**src/rtl/answer_arbiter.sv**
```systemverilog
// Front-end arbiter for the answering machine: per-channel synchroniser and debounce,
// first-press lock, countdown handshake. Define FALSE_START_EN to enable false-start fouls.
module answer_arbiter #(
    parameter int N          = 8,
    parameter int DEB_CYCLES = 20,
    parameter int DEB_W      = 8
) (
    input  logic         clk,
    input  logic         rst,
    input  logic [N-1:0] btn,
    input  logic         host_start,
    input  logic         host_clear,
    input  logic         time_up,
    output logic         run_pause,
    output logic         winner_valid,
    output logic [3:0]   winner_id,
    output logic [N-1:0] lock_led,
    output logic         timeout,
    output logic [N-1:0] foul
);

    localparam logic [1:0] S_IDLE    = 2'd0;
    localparam logic [1:0] S_ARMED   = 2'd1;
    localparam logic [1:0] S_LOCKED  = 2'd2;
    localparam logic [1:0] S_TIMEOUT = 2'd3;

    logic [N-1:0]     sync1_q, sync2_q, filt_q, filt_prev_q;
    logic [DEB_W-1:0] cnt_q [N];
    logic [N-1:0]     press, elig;

    // NOTE: every register here, including the per-channel counters, is a small flop
    // bank rather than a memory, so all of it is reset.
    always_ff @(posedge clk or posedge rst) begin
        if (rst) begin
            sync1_q     <= '0;
            sync2_q     <= '0;
            filt_q      <= '0;
            filt_prev_q <= '0;
            for (int i = 0; i < N; i++) cnt_q[i] <= '0;
        end else begin
            // NOTE: non-blocking assignments keep sync1 -> sync2 a true two-stage pipeline.
            sync1_q     <= btn;
            sync2_q     <= sync1_q;
            filt_prev_q <= filt_q;
            for (int i = 0; i < N; i++) begin
                if (sync2_q[i] != filt_q[i]) begin
                    if (cnt_q[i] == DEB_W'(DEB_CYCLES - 1)) begin
                        filt_q[i] <= ~filt_q[i];
                        cnt_q[i]  <= '0;
                    end else begin
                        cnt_q[i]  <= cnt_q[i] + DEB_W'(1);
                    end
                end else begin
                    cnt_q[i] <= '0;
                end
            end
        end
    end

    assign press = filt_q & ~filt_prev_q;

    logic [3:0]   pick_id;
    logic [N-1:0] pick_led;

    // Scanning downward lets the lowest eligible index overwrite higher ones.
    always_comb begin
        pick_id  = '0;
        pick_led = '0;
        for (int i = N - 1; i >= 0; i--) begin
            if (elig[i]) begin
                pick_id     = 4'(i + 1);
                pick_led    = '0;
                pick_led[i] = 1'b1;
            end
        end
    end

    logic [1:0]   state_q, state_d;
    logic         run_q, run_d;
    logic         valid_q, valid_d;
    logic [3:0]   id_q, id_d;
    logic [N-1:0] led_q, led_d;
    logic         timeout_q, timeout_d;

    // NOTE: each output of this block is given its hold value first so no path infers a latch.
    always_comb begin
        state_d   = state_q;
        run_d     = run_q;
        valid_d   = valid_q;
        id_d      = id_q;
        led_d     = led_q;
        timeout_d = timeout_q;
        if (host_clear) begin
            state_d   = S_IDLE;
            run_d     = 1'b0;
            valid_d   = 1'b0;
            id_d      = '0;
            led_d     = '0;
            timeout_d = 1'b0;
        end else begin
            case (state_q)
                S_IDLE: begin
                    if (host_start) begin
                        state_d = S_ARMED;
                        run_d   = 1'b1;
                    end
                end
                S_ARMED: begin
                    // A press beats a simultaneous time_up.
                    if (|elig) begin
                        state_d = S_LOCKED;
                        run_d   = 1'b0;
                        valid_d = 1'b1;
                        id_d    = pick_id;
                        led_d   = pick_led;
                    end else if (time_up) begin
                        state_d   = S_TIMEOUT;
                        run_d     = 1'b0;
                        timeout_d = 1'b1;
                    end
                end
                S_LOCKED:  ;
                S_TIMEOUT: ;
                default:   state_d = S_IDLE;
            endcase
        end
    end

    always_ff @(posedge clk or posedge rst) begin
        if (rst) begin
            state_q   <= S_IDLE;
            run_q     <= 1'b0;
            valid_q   <= 1'b0;
            id_q      <= '0;
            led_q     <= '0;
            timeout_q <= 1'b0;
        end else begin
            state_q   <= state_d;
            run_q     <= run_d;
            valid_q   <= valid_d;
            id_q      <= id_d;
            led_q     <= led_d;
            timeout_q <= timeout_d;
        end
    end

`ifdef FALSE_START_EN
    logic [N-1:0] foul_q, foul_d;

    // Fouls survive a clear from IDLE/ARMED so a false starter stays barred for the round.
    always_comb begin
        foul_d = foul_q;
        if (state_q == S_IDLE) foul_d = foul_q | press;
        if (host_clear && (state_q == S_LOCKED || state_q == S_TIMEOUT)) foul_d = '0;
    end

    always_ff @(posedge clk or posedge rst) begin
        if (rst) foul_q <= '0;
        else     foul_q <= foul_d;
    end

    assign elig = press & ~foul_q;
    assign foul = foul_q;
`else
    assign elig = press;
    assign foul = '0;
`endif

    assign run_pause    = run_q;
    assign winner_valid = valid_q;
    assign winner_id    = id_q;
    assign lock_led     = led_q;
    assign timeout      = timeout_q;

endmodule

```
**config.mk**
```make
export PLATFORM = ihp-sg13g2
export DESIGN_NAME = answer_arbiter
export DESIGN_NICKNAME = d
export VERILOG_FILES = /design/src/rtl/answer_arbiter.sv
export SDC_FILE = /design/constraint.sdc
export NUM_CORES = 1
export LEC_CHECK = 0
export ABC_AREA = 1
export BUFFER_PORTS_ARGS = -buffer_cell sg13g2_buf_2
export CORE_MARGIN = 20
export CORE_UTILIZATION = 60
export CTS_BUF_LIST = sg13g2_buf_16
export DETAILED_ROUTE_END_ITERATION = 12
export PLACE_DENSITY = 0.86
export SETUP_SLACK_MARGIN = 0.4
export SLEW_MARGIN = 20
export SYNTH_ARGS = -nofsm -noshare
export SYNTH_HDL_FRONTEND = slang
export SYNTH_SLANG_ARGS = --single-unit
```
**constraint.sdc**
```tcl
create_clock -name clk -period 7.9 [get_ports clk]
set_clock_uncertainty 0.2 [all_clocks]
set_input_delay 2.37 -clock clk [delete_from_list [all_inputs] [get_ports clk]]
set_output_delay 2.37 -clock clk [all_outputs]
set_load 0.02 [all_outputs]
```
==> results.md, run 1 <==
- Leak pwr: about 330 nW
- H-tree depth: 4
- Final Critical Period: roughly 3500 ps
- CTS Buf Count: 17
- Final setup fails: 0
- Power consumption: approximately 1.3 mW
- Mean Syn Cell Area: ~17 um2
- Final cell count without fillers: ~580
- Comb power frac: 0.028
- Total iterations of the first detailed-routing run: 4
- Vias: 3,533
- Tap Count: 0
- Clock root buffer: buf_16
- Crit path to: cnt_q[55]$_DFF_PP0_
- Hold wc startpoint: sync1_q[2]$_DFF_PP0_
- Global route total overflow: 0
- Worst reg2reg startpoint: filt_prev_q[4]$_DFF_PP0_
- P per Cell Area: approximately 130 mW/mm2
- Max-slew headroom: 0.869
- Postcts setup bufs: 0
- Commonest non-fill, non-tap cell in the layout: dfrbpq_1
- Setup TNS: 0 ps
- Max Slew Vio Count: 0
- Wire length on Metal2: 7.52 mm
- Critical R2R Capture: lock_led[6]$_DFFE_PP0P_
- Initial core utilization: 0.622
- First-pass GRT wire length: around 22 mm
- Core ar.: roughly 0.014 mm2
- YS warnings: 1
- Layout area overhead: 13.8%
- Critical path startpoint: rst
- Reg-to-reg slack, setup: 6560 ps
- Clk slew on worst S/H paths: ~30 ps
- Post-CTS sizing: 0
- Commonest cells after routing, fill and taps aside: dfrbpq_1, nor2_1, nand2_1
- R2r worst-path depth: 9
- # DRC: 0
- Worst Tran Pin Value: between 300 and 400 ps
- Hold crit path type: flop to flop
- Worst Path Arrival: roughly 3300 ps
- Hold Buf Count CTS: 4
- Placed cells: 561
- WP data required: ~7700 ps
- Sequential power share: 0.615
- Switch Pwr: 175 uW
- Routability Congestion: a little under 0.5
- Violations in the final reports: hold timing, fanout limit
- Antenna viol nets, final: 0
- Max FO, Critical Path: 7
- GRT Total Usage: 0.0720
- Clock Latency Late Sink: roughly 210 ps
- Outcome: finished, violations left
- Die Span Y: 161 um
- Iter 0 DRT Violations: 186
- # Max-Cap Violations: 0
- FF+latch count, synth: 112
- Mapped Cells: ~520
- Initial antenna violation count: 0
- Final Hold Vio Count: 2
- Achievable Freq: ~290 MHz
- Vias in the first global route: approximately 3,500
- Main flop type after synthesis: dfrbpq_1
- Largest net degree at the start of global routing: 17
- Die X: roughly 160 um
- DP HPWL: about 9.7 mm
- Final WL: 13.1 mm
- Max rail drop VDD: between 3 and 4 mV
- Sink Count: approximately 110
- CTS tree: built
- Layout cell share with drive strength beyond 1: 0.112
- Sequential share of the synthesized area: 0.625
- Metal4 wire len: around 600 um
- Max layer used: Metal5
- Row count: 31
- Vias per inst: 6.07
- Setup crit start kind: input port
- Synth Cell Area: around 0.0088 mm2
- Wire per inst: 22.5 um
- Metal3 WL post-DR: about 5 mm
- Count of input and output buffers: 27
- Clock tree buffer depth: 2
- Ant. Diodes: 0
- Max-fanout violation count: 1
- Die ar.: between 0.02 and 0.03 mm2
- WHS: -0.972 ps
- Crit end category: async pin
- Most frequent CP cell: buf_1
- Fin crit share: 0.440
- IO Pins: 36
- Largest stage delay on the critical path: between 200 and 250 ps
- Nets@finish: 597
- Unrepaired setup endpoints after global routing: false
- Crit-path cells: buf_2, inv_1, buf_1, buf_1, buf_1, buf_1
- Sw Share: 0.137
- WS Path Type: input port to async pin
- Clock share of power: 0.357
- Fillers: approximately 590
- Slowest cell on crit path: buf_1
- Int Power: about 1.1 mW
- Post-synth cell types: 25
==> sequential cells by signal, summed over array words and instances, names as in the netlist <==
signal / count
run_pause: 1
cnt_q: 64
winner_id: 3
sync1_q: 8
timeout: 1
lock_led: 8
filt_q: 8
filt_prev_q: 8
state_q: 2
winner_valid: 1
sync2_q: 8
==> kinds of logic after synthesis <==
logic type / after synthesis / synth area share
other: 1 / 0.000826
and+or+nand+nor: 296 / 0.286
xor gates and xnor gates: 12 / 0.0198
DFF: 112 / 0.625
buffers and inverters: 79 / 0.0523
AOI/OAI and AO/OA: 16 / 0.0165
==> critical path, delay by kind of cell <==
family | cells | cell delay (ps)
buffers and inverters | 6 | 950
==> how the worst min path moves through the flow <==
stage | end | depth (start not counted) | slack (ps)
5_1_grt | sync2_q[1]$_DFF_PP0_ | 0 | 2
2_1_floorplan | sync2_q[0]$_DFF_PP0_ | 0 | -20
4_1_cts | sync2_q[1]$_DFF_PP0_ | 0 | 0.6
3_5_place_dp | sync2_q[0]$_DFF_PP0_ | 0 | -10
6_report | sync2_q[2]$_DFF_PP0_ | 0 | -1
3_3_place_gp | sync2_q[4]$_DFF_PP0_ | 0 | -20
==> per-layer routing <==
| layer | track usage | up-vias |
|---|---|---|
| Metal5 | 0 | - |
| Metal4 | 0.00386 | 2 |
| Metal3 | 0.0993 | 97 |
| Metal2 | 0.198 | 1569 |
| Metal1 | - | 1865 |
==> per-stage QoR <==
stage	cell area [um2]	setup WS (ps)	util
2_1_floorplan	8830	3200	-
3_3_place_gp	9160	4240	0.649
3_5_place_dp	9160	4220	0.649
4_1_cts	9990	4440	0.708
5_1_grt	9990	4340	0.708
6_report	9990	4420	0.708
==> cells in the mapped netlist, types with 5 or more instances <==
master / n / area (um2)
nor4_2: 5 / 109
nor2_1: 92 / 668
o21ai_1: 5 / 45.4
inv_1: 66 / 359
nor4_1: 11 / 120
nand2b_1: 5 / 45.4
nand2_2: 7 / 76.2
nand4_1: 9 / 98.0
buf_1: 9 / 65.3
xnor2_1: 8 / 116
nor3_1: 53 / 481
nand3_1: 17 / 154
nand2_1: 80 / 581
a21oi_1: 11 / 99.8
dfrbpq_1: 112 / 5490
nor2b_1: 11 / 99.8
==> area by class of cell <==
| type | instances | area [um2] | share of cell area |
|---|---|---|---|
| Multi-Input combinational cell | 324 | 2830 | 0.283 |
| Timing Repair Buffer | 52 | 463 | 0.0463 |
| Sequential cell | 112 | 5490 | 0.549 |
| Clock buffer | 17 | 771 | 0.0772 |
| Tie cell | 8 | 58.1 | 0.00581 |
| Inverter | 69 | 385 | 0.0385 |
==> power by group through the flow <==
stage | sequential (mW) | combinational (mW) | clock (mW)
4_1_cts | 0.786 | 0.0353 | 0.464
5_1_grt | 0.787 | 0.0396 | 0.483
6_report | 0.786 | 0.0356 | 0.457
3_3_place_gp | 0.791 | 0.0321 | 0
3_5_place_dp | 0.792 | 0.0338 | 0
2_1_floorplan | 0.794 | 0.0237 | 0
Note: power is estimated with default switching activity, not from simulation.
==> inputs of run 2 (changes only) <==
--- a/config.mk
+++ b/config.mk
@@ -5,13 +5,13 @@
 export SDC_FILE = /design/constraint.sdc
 export NUM_CORES = 1
 export LEC_CHECK = 0
-export ABC_AREA = 1
+export ABC_AREA = 0
 export BUFFER_PORTS_ARGS = -buffer_cell sg13g2_buf_2
 export CORE_MARGIN = 20
-export CORE_UTILIZATION = 60
+export CORE_UTILIZATION = 59
 export CTS_BUF_LIST = sg13g2_buf_16
 export DETAILED_ROUTE_END_ITERATION = 12
-export PLACE_DENSITY = 0.86
+export PLACE_DENSITY = 0.85
 export SETUP_SLACK_MARGIN = 0.4
 export SLEW_MARGIN = 20
 export SYNTH_ARGS = -nofsm -noshare
==> constraint.sdc (replaced) <==
create_clock -name clk -period 3.35 [get_ports clk]
set_clock_uncertainty 0.2 [all_clocks]
set_input_delay 1.005 -clock clk [delete_from_list [all_inputs] [get_ports clk]]
set_output_delay 1.005 -clock clk [all_outputs]
set_load 0.02 [all_outputs]
==> run 2 against run 1 <==
- the run still ends with hold timing, fanout limit unresolved
- sequential power is 140% higher
- combinational power is 120% higher
- global-route usage is 0.71 points lower
- final cell count is 11% lower
- core utilization is 0.35 points lower
- cell area is 1.5% higher
- non-clock buffer count is 2 higher
- setup slack worse by 3000 ps
- critical endpoint is now cnt_q[40]$_DFF_PP0_
- largest power group unchanged
==> results.md, run 2 <==
- Largest stage delay on the critical path: 220 ps
- Ant. Diodes: 0
- Violations in the final reports: hold timing, fanout limit
- Max-slew headroom: 0.867
- Max-fanout violation count: 1
- Die ar.: 0.0266 mm2
- Metal4 usage: 0.000689
- # DRC: 0
- Sequential share of the synthesized area: 0.613
- Tap Count: 0
- Vias per inst: 6.31
- Clock share of power: 0.357
- Largest net degree at the start of global routing: 17
- Crit end category: async pin
- Total iterations of the first detailed-routing run: 4
- GRT Total Usage: 0.0650
- H-tree depth: 4
- Hold Buf Count CTS: 6
- Max Slew Vio Count: 0
- FF+latch count, synth: around 110
- Most frequent CP cell: buf_1
- Post-CTS sizing: 0
- Synth area leader: dfrbpq_1
- Vias in the first global route: 3,311
- Slowest cell on crit path: buf_1
- Main flop type after synthesis: dfrbpq_1
- Fillers: approximately 620
- Placed cells: roughly 500
- Comb power frac: 0.026
- Final WL: approximately 12 mm
- Synth area leaders: dfrbpq_1, nor2_1, xor2_1
- Initial antenna violation count: 0
- Postcts setup bufs: 0
- First-pass GRT wire length: 20.1 mm
- Biggest register: cnt_q
- Die Span Y: about 160 um
- Antenna viol nets, final: 0
- Hold Path Cell Cnt: 0
- Worst Path Arrival: approximately 1800 ps
- Most common cell in the netlist: dfrbpq_1
- Sw Share: 0.137
- Share of the synthesized area in the top cell type: 0.613
- Wire per inst: 23.6 um
- Synth Cell Area: roughly 0.009 mm2
- Synth cell count leaders: dfrbpq_1, nor2_1, nand2_1
- Clk slew on worst S/H paths: 20 ps
- Setup TNS: 0 ps
- Row count: 31
- Final core occ: 0.704
- WP data required: around 3200 ps
- Critical path's top delay family: buffers and inverters
- Post-route cell area: 0.0101 mm2
- Clock Latency Late Sink: between 200 and 250 ps
- Initial core utilization: 0.622
- Mean Syn Cell Area: approximately 20 um2
- P per Cell Area: 298 mW/mm2
- Crit. path cell count: 5
- Clock root buffer: buf_16
- R2r worst-path depth: 7
- Layout area overhead: 13.3%
- Final cell count without fillers: 520
- DP HPWL: ~9.2 mm
- Fin crit share: 0.569
- Global route total overflow: 0
- Leak pwr: between 300 and 400 nW
- Metal2 Use GR: 0.174
- Outcome: finished, violations left
- Crit-path cells: buf_2, inv_2, buf_1, buf_1, buf_1
- Unrepaired setup endpoints after global routing: false
- Sequential power share: 0.617
- Max rail drop VDD: around 2.3 mV
- Setup slack after layout: 1440 ps
- Max FO, Critical Path: 8
- Iter 0 DRT Violations: roughly 190
- Count of input and output buffers: 27
- Place WS: between 1000 and 1500 ps
- Mapped Cells: around 460
- IO Pins: 36
- Post-synth cell types: 31
- Hold crit path type: flop to flop
- Power consumption: a little over 3 mW
- Crit path buf inv count: 5
- Worst Tran Pin Value: 334 ps
- Nets@finish: 535
- GR Metal3 Demand/Resource: 0.0946
- Layout cell share with drive strength beyond 1: 0.112
- Int Power: between 2 and 3 mW
- Final Critical Period: between 1500 and 2000 ps
- Routability Congestion: 0.485
- CTS tree: built
- Final Hold Vio Count: 1
- # Max-Cap Violations: 0
- YS warnings: 1
- Max reg flops: 64
- WS Path Type: input port to async pin
- Vias: approximately 3,300
- Achievable Freq: between 500 and 600 MHz
- Commonest non-fill, non-tap cell in the layout: dfrbpq_1
- Final setup fails: 0
- WHS: -0.979 ps
- Die X: roughly 160 um
- Placed Area: 0.00927 mm2
- GRT Max-Usage Layer: Metal2
- Switch Pwr: roughly 410 uW
- Core ar.: 0.0144 mm2
- Setup crit start kind: input port
- CTS Buf Count: 17
- Commonest cells after routing, fill and taps aside: dfrbpq_1, nor2_1, nand2_1
- Sink Count: approximately 110
- Clock tree buffer depth: 2
[run 2: cell types whose count changed after synthesis, sizes merged, moves of 8 or more]
cell and delta:
nor2 -15, nor3 -48, inv -59, xor2 +24, nand4 +11, o21ai +9, or2 +8, mux2 +12
nand2b +9, nand2 -51, a21oi +16, nor4 -11, xnor2 +12
[run 2: cell type report]
| cell class | instances | area [um2] | share of cell area |
|---|---|---|---|
| clock buffer | 17 | 771 | 0.0760 |
| inverter | 10 | 56.2 | 0.00555 |
| multi-input combinational | 319 | 3270 | 0.323 |
| sequential | 112 | 5490 | 0.541 |
| tie | 8 | 58.1 | 0.00573 |
| timing repair buffer | 54 | 495 | 0.0488 |
[run 2: layer usage]
metal | share of wire | routed length, um
Metal5 | 0 | 0
Metal4 | 0.025 | 312
Metal3 | 0.40 | 4920
Metal2 | 0.57 | 7050
[run 2: worst reg2reg max path: cells and delay by family (launching register included)]
family | cells | stage delay, ps
and+or+nand+nor | 3 | 400
buffers and inverters | 2 | 280
DFF | 1 | 230
AOI/OAI and AO/OA | 2 | 170
[run 2: path summary, 6_finish.rpt]
kind,endpoint,startpoint,slack (ps)
worst max-delay path,cnt_q[40]$_DFF_PP0_,rst,1440
worst min-delay path,sync2_q[7]$_DFF_PP0_,sync1_q[7]$_DFF_PP0_,-1
worst min register to register,sync2_q[7]$_DFF_PP0_,sync1_q[7]$_DFF_PP0_,-1
worst max register to register,lock_led[4]$_DFFE_PP0P_,filt_q[0]$_DFFE_PP0P_,1940
min in group asynchronous,sync1_q[0]$_DFF_PP0_,rst,840
max in group clk,winner_id[3],lock_led[7]$_DFFE_PP0P_,1580
[run 2: cell families (layout without fill, tap and decap cells)]
kind of cell              count (synthesis)  count (layout)  share of synthesized area
buffers and inverters                    24              81                     0.0209
other                                     1               8                   0.000811
muxes                                    12              12                     0.0243
and+or+nand+nor                         211             211                      0.212
AOI/OAI and AO/OA                        48              48                     0.0512
xor gates and xnor gates                 48              48                     0.0778
DFF                                     112             112                      0.613
[run 2: power groups by stage]
stage / logic (mW) / clock network, mW / registers, mW
detailed placement: 0.0729 / 0 / 1.88
finish: 0.0775 / 1.08 / 1.86
floorplan: 0.0514 / 0 / 1.88
global route: 0.0861 / 1.13 / 1.87
global placement: 0.0696 / 0 / 1.88
CTS: 0.0777 / 1.09 / 1.86
==> inputs of run 3 (changes only) <==
--- a/config.mk
+++ b/config.mk
@@ -5,7 +5,7 @@
 export SDC_FILE = /design/constraint.sdc
 export NUM_CORES = 1
 export LEC_CHECK = 0
-export ABC_AREA = 0
+export ABC_AREA = 1
 export BUFFER_PORTS_ARGS = -buffer_cell sg13g2_buf_2
 export CORE_MARGIN = 20
 export CORE_UTILIZATION = 59
==> constraint.sdc (replaced) <==
create_clock -name clk -period 1.99 [get_ports clk]
set_clock_uncertainty 0.2 [all_clocks]
set_input_delay 0.597 -clock clk [delete_from_list [all_inputs] [get_ports clk]]
set_output_delay 0.597 -clock clk [all_outputs]
set_load 0.02 [all_outputs]
==> run 3 against run 2 <==
- the run ends with fanout limit unresolved
- wire length is 5.9% higher
- largest cell class unchanged
- sequential power rose by 68%
- sequential share of layout area up 0.35 points
- combinational power rose by 91%
- register-to-register slack got worse by 1300 ps
- largest power group unchanged
- flip-flop and latch count unchanged
- clock-buffer cell count unchanged
==> results.md, run 3 (synthesized netlist as in run 1, its figures left out) <==
- Outcome: finished, violations left
- Violations in the final reports: fanout limit
- Hold wc startpoint: sync1_q[5]$_DFF_PP0_
- Achievable Freq: roughly 690 MHz
- First-pass GRT wire length: ~21 mm
- GRT Total Usage: 0.0696
- Biggest register: cnt_q
- Final setup fails: 0
- Initial core utilization: 0.617
- Routability Congestion: 0.492
- Metal4 usage: 0
- Commonest non-fill, non-tap cell in the layout: dfrbpq_1
- Clock root buffer: buf_16
- Nets@finish: 603
- Iter 0 DRT Violations: 164
- Postcts setup bufs: 0
- CTS Buf Count: 17
- Final Critical Period: approximately 1400 ps
- Final Hold Vio Count: 0
- Hold Path Sink: sync2_q[5]$_DFF_PP0_
- Max-fanout violation count: 1
- Most frequent CP cell: nand2_1
- WP data required: around 1900 ps
- Largest stage delay on the critical path: ~130 ps
- CTS tree: built
- Worst reg2reg startpoint: filt_q[0]$_DFFE_PP0P_
- Setup crit start kind: input port
- Tap Count: 0
- Max-slew headroom: 0.877
- Total iterations of the first detailed-routing run: 5
- Max FO, Critical Path: 7
- Wire per inst: between 20 and 25 um
- Critical R2R Capture: lock_led[3]$_DFFE_PP0P_
- Ant. Diodes: 0
- P per Cell Area: 505 mW/mm2
- Fillers: 585
- Vias in the first global route: 3,502
- Row count: 31
- Crit end category: flop
- Unrepaired setup endpoints after global routing: false
- Critical path's top delay family: simple AND/OR/NAND/NOR gates
- Max Slew Vio Count: 0
- DP HPWL: ~9.6 mm
- Crit path buf inv count: 2
- Commonest cells after routing, fill and taps aside: dfrbpq_1, nor2_1, nand2_1
- Worst Tran Pin Value: 310 ps
- Antenna viol nets, final: 0
- # Max-Cap Violations: 0
- Metal2 Use GR: 0.195
- Vias per inst: 6.04
- Initial antenna violation count: 0
- Max rail drop VDD: between 6 and 7 mV
- Largest net degree at the start of global routing: 17
- Sink Count: approximately 110
- Hold Path Cell Cnt: 0
- Max reg flops: 64
- Die ar.: between 0.02 and 0.03 mm2
- WS Path Type: input port to flop
- Layout cell share with drive strength beyond 1: 0.117
- Final core occ: 0.708
- Reg-to-reg slack, setup: approximately 630 ps
- IO Pins: 36
- Core ar.: around 0.014 mm2
- Setup TNS: 0 ps
- Worst Path Arrival: 1340 ps
- Fin crit share: 0.728
- Die X: between 150 and 200 um
- Final WL: 13.0 mm
- GRT Max-Usage Layer: Metal2
- Leak pwr: between 300 and 400 nW
- Hold crit path type: flop to flop
- # DRC: 0
- Clock tree buffer depth: 2
- Count of input and output buffers: 27
- Vias: roughly 3,600
- Clock Latency Late Sink: roughly 210 ps
- Global route total overflow: 0
- Clk slew on worst S/H paths: about 30 ps
- Crit-path cells: buf_2, inv_1, nand2_1, nor2_1, nand2_2, nor2_1, nand2_1, nand2_1
- Die Span Y: around 160 um
- GR Metal3 Demand/Resource: 0.0957
- Layout area overhead: 14.7%
- H-tree depth: 4
- R2r worst-path depth: 8
- Slowest cell on crit path: nor2_1
## run 3: repair_timing
action	CTS	global route
hold buffers	7	0
endpoints found under the setup margin	0	1
endpoints found under the hold margin	7	0
resized for setup	0	1
## run 3: worst max path at each step
stage	from	end	slack (ps)	cells after the start
6_report	host_clear	lock_led[3]$_DFFE_PP0P_	540	8
2_1_floorplan	rst	cnt_q[0]$_DFF_PP0_	500	1
3_3_place_gp	host_clear	lock_led[5]$_DFFE_PP0P_	430	8
4_1_cts	host_clear	lock_led[3]$_DFFE_PP0P_	500	8
3_5_place_dp	host_clear	state_q[1]$_DFFE_PP0P_	370	8
5_1_grt	host_clear	state_q[1]$_DFFE_PP0P_	440	8
## run 3: metal layers
layer   wire (um)  part of all wire
Metal4        382             0.029
Metal3       5030              0.39
Metal5          0                 0
Metal2       7590              0.58
## run 3: layout make-up
type / instances / area (um2) / area share
Clock buffer: 17 / 771 / 0.0765
Timing Repair Buffer: 58 / 537 / 0.0533
Tie cell: 8 / 58.1 / 0.00576
Sequential cell: 112 / 5490 / 0.545
Multi-Input combinational cell: 324 / 2830 / 0.281
Inverter: 69 / 390 / 0.0387
## run 3: report_power, final
group	total (mW)	internal, mW	switching (mW)
sequential	3.12	3.10	0.0200
combinational	0.148	0.0500	0.0981
clock	1.82	1.23	0.590
total	5.09	4.38	0.708
## run 3: per-stage QoR
step                hold slack (ps)  power (mW)  instance area [um2]  setup WS, ps  cells
CTS                            2.47        5.11                10100           498    588
global route                   4.16        5.20                10100           439    588
floorplan                     -16.4        3.23                 8840           501    523
detailed placement            -15.8        3.28                 9190           373    564
finish                       0.0455        5.09                10100           541    588
global placement              -15.0        3.27                 9190           434    564
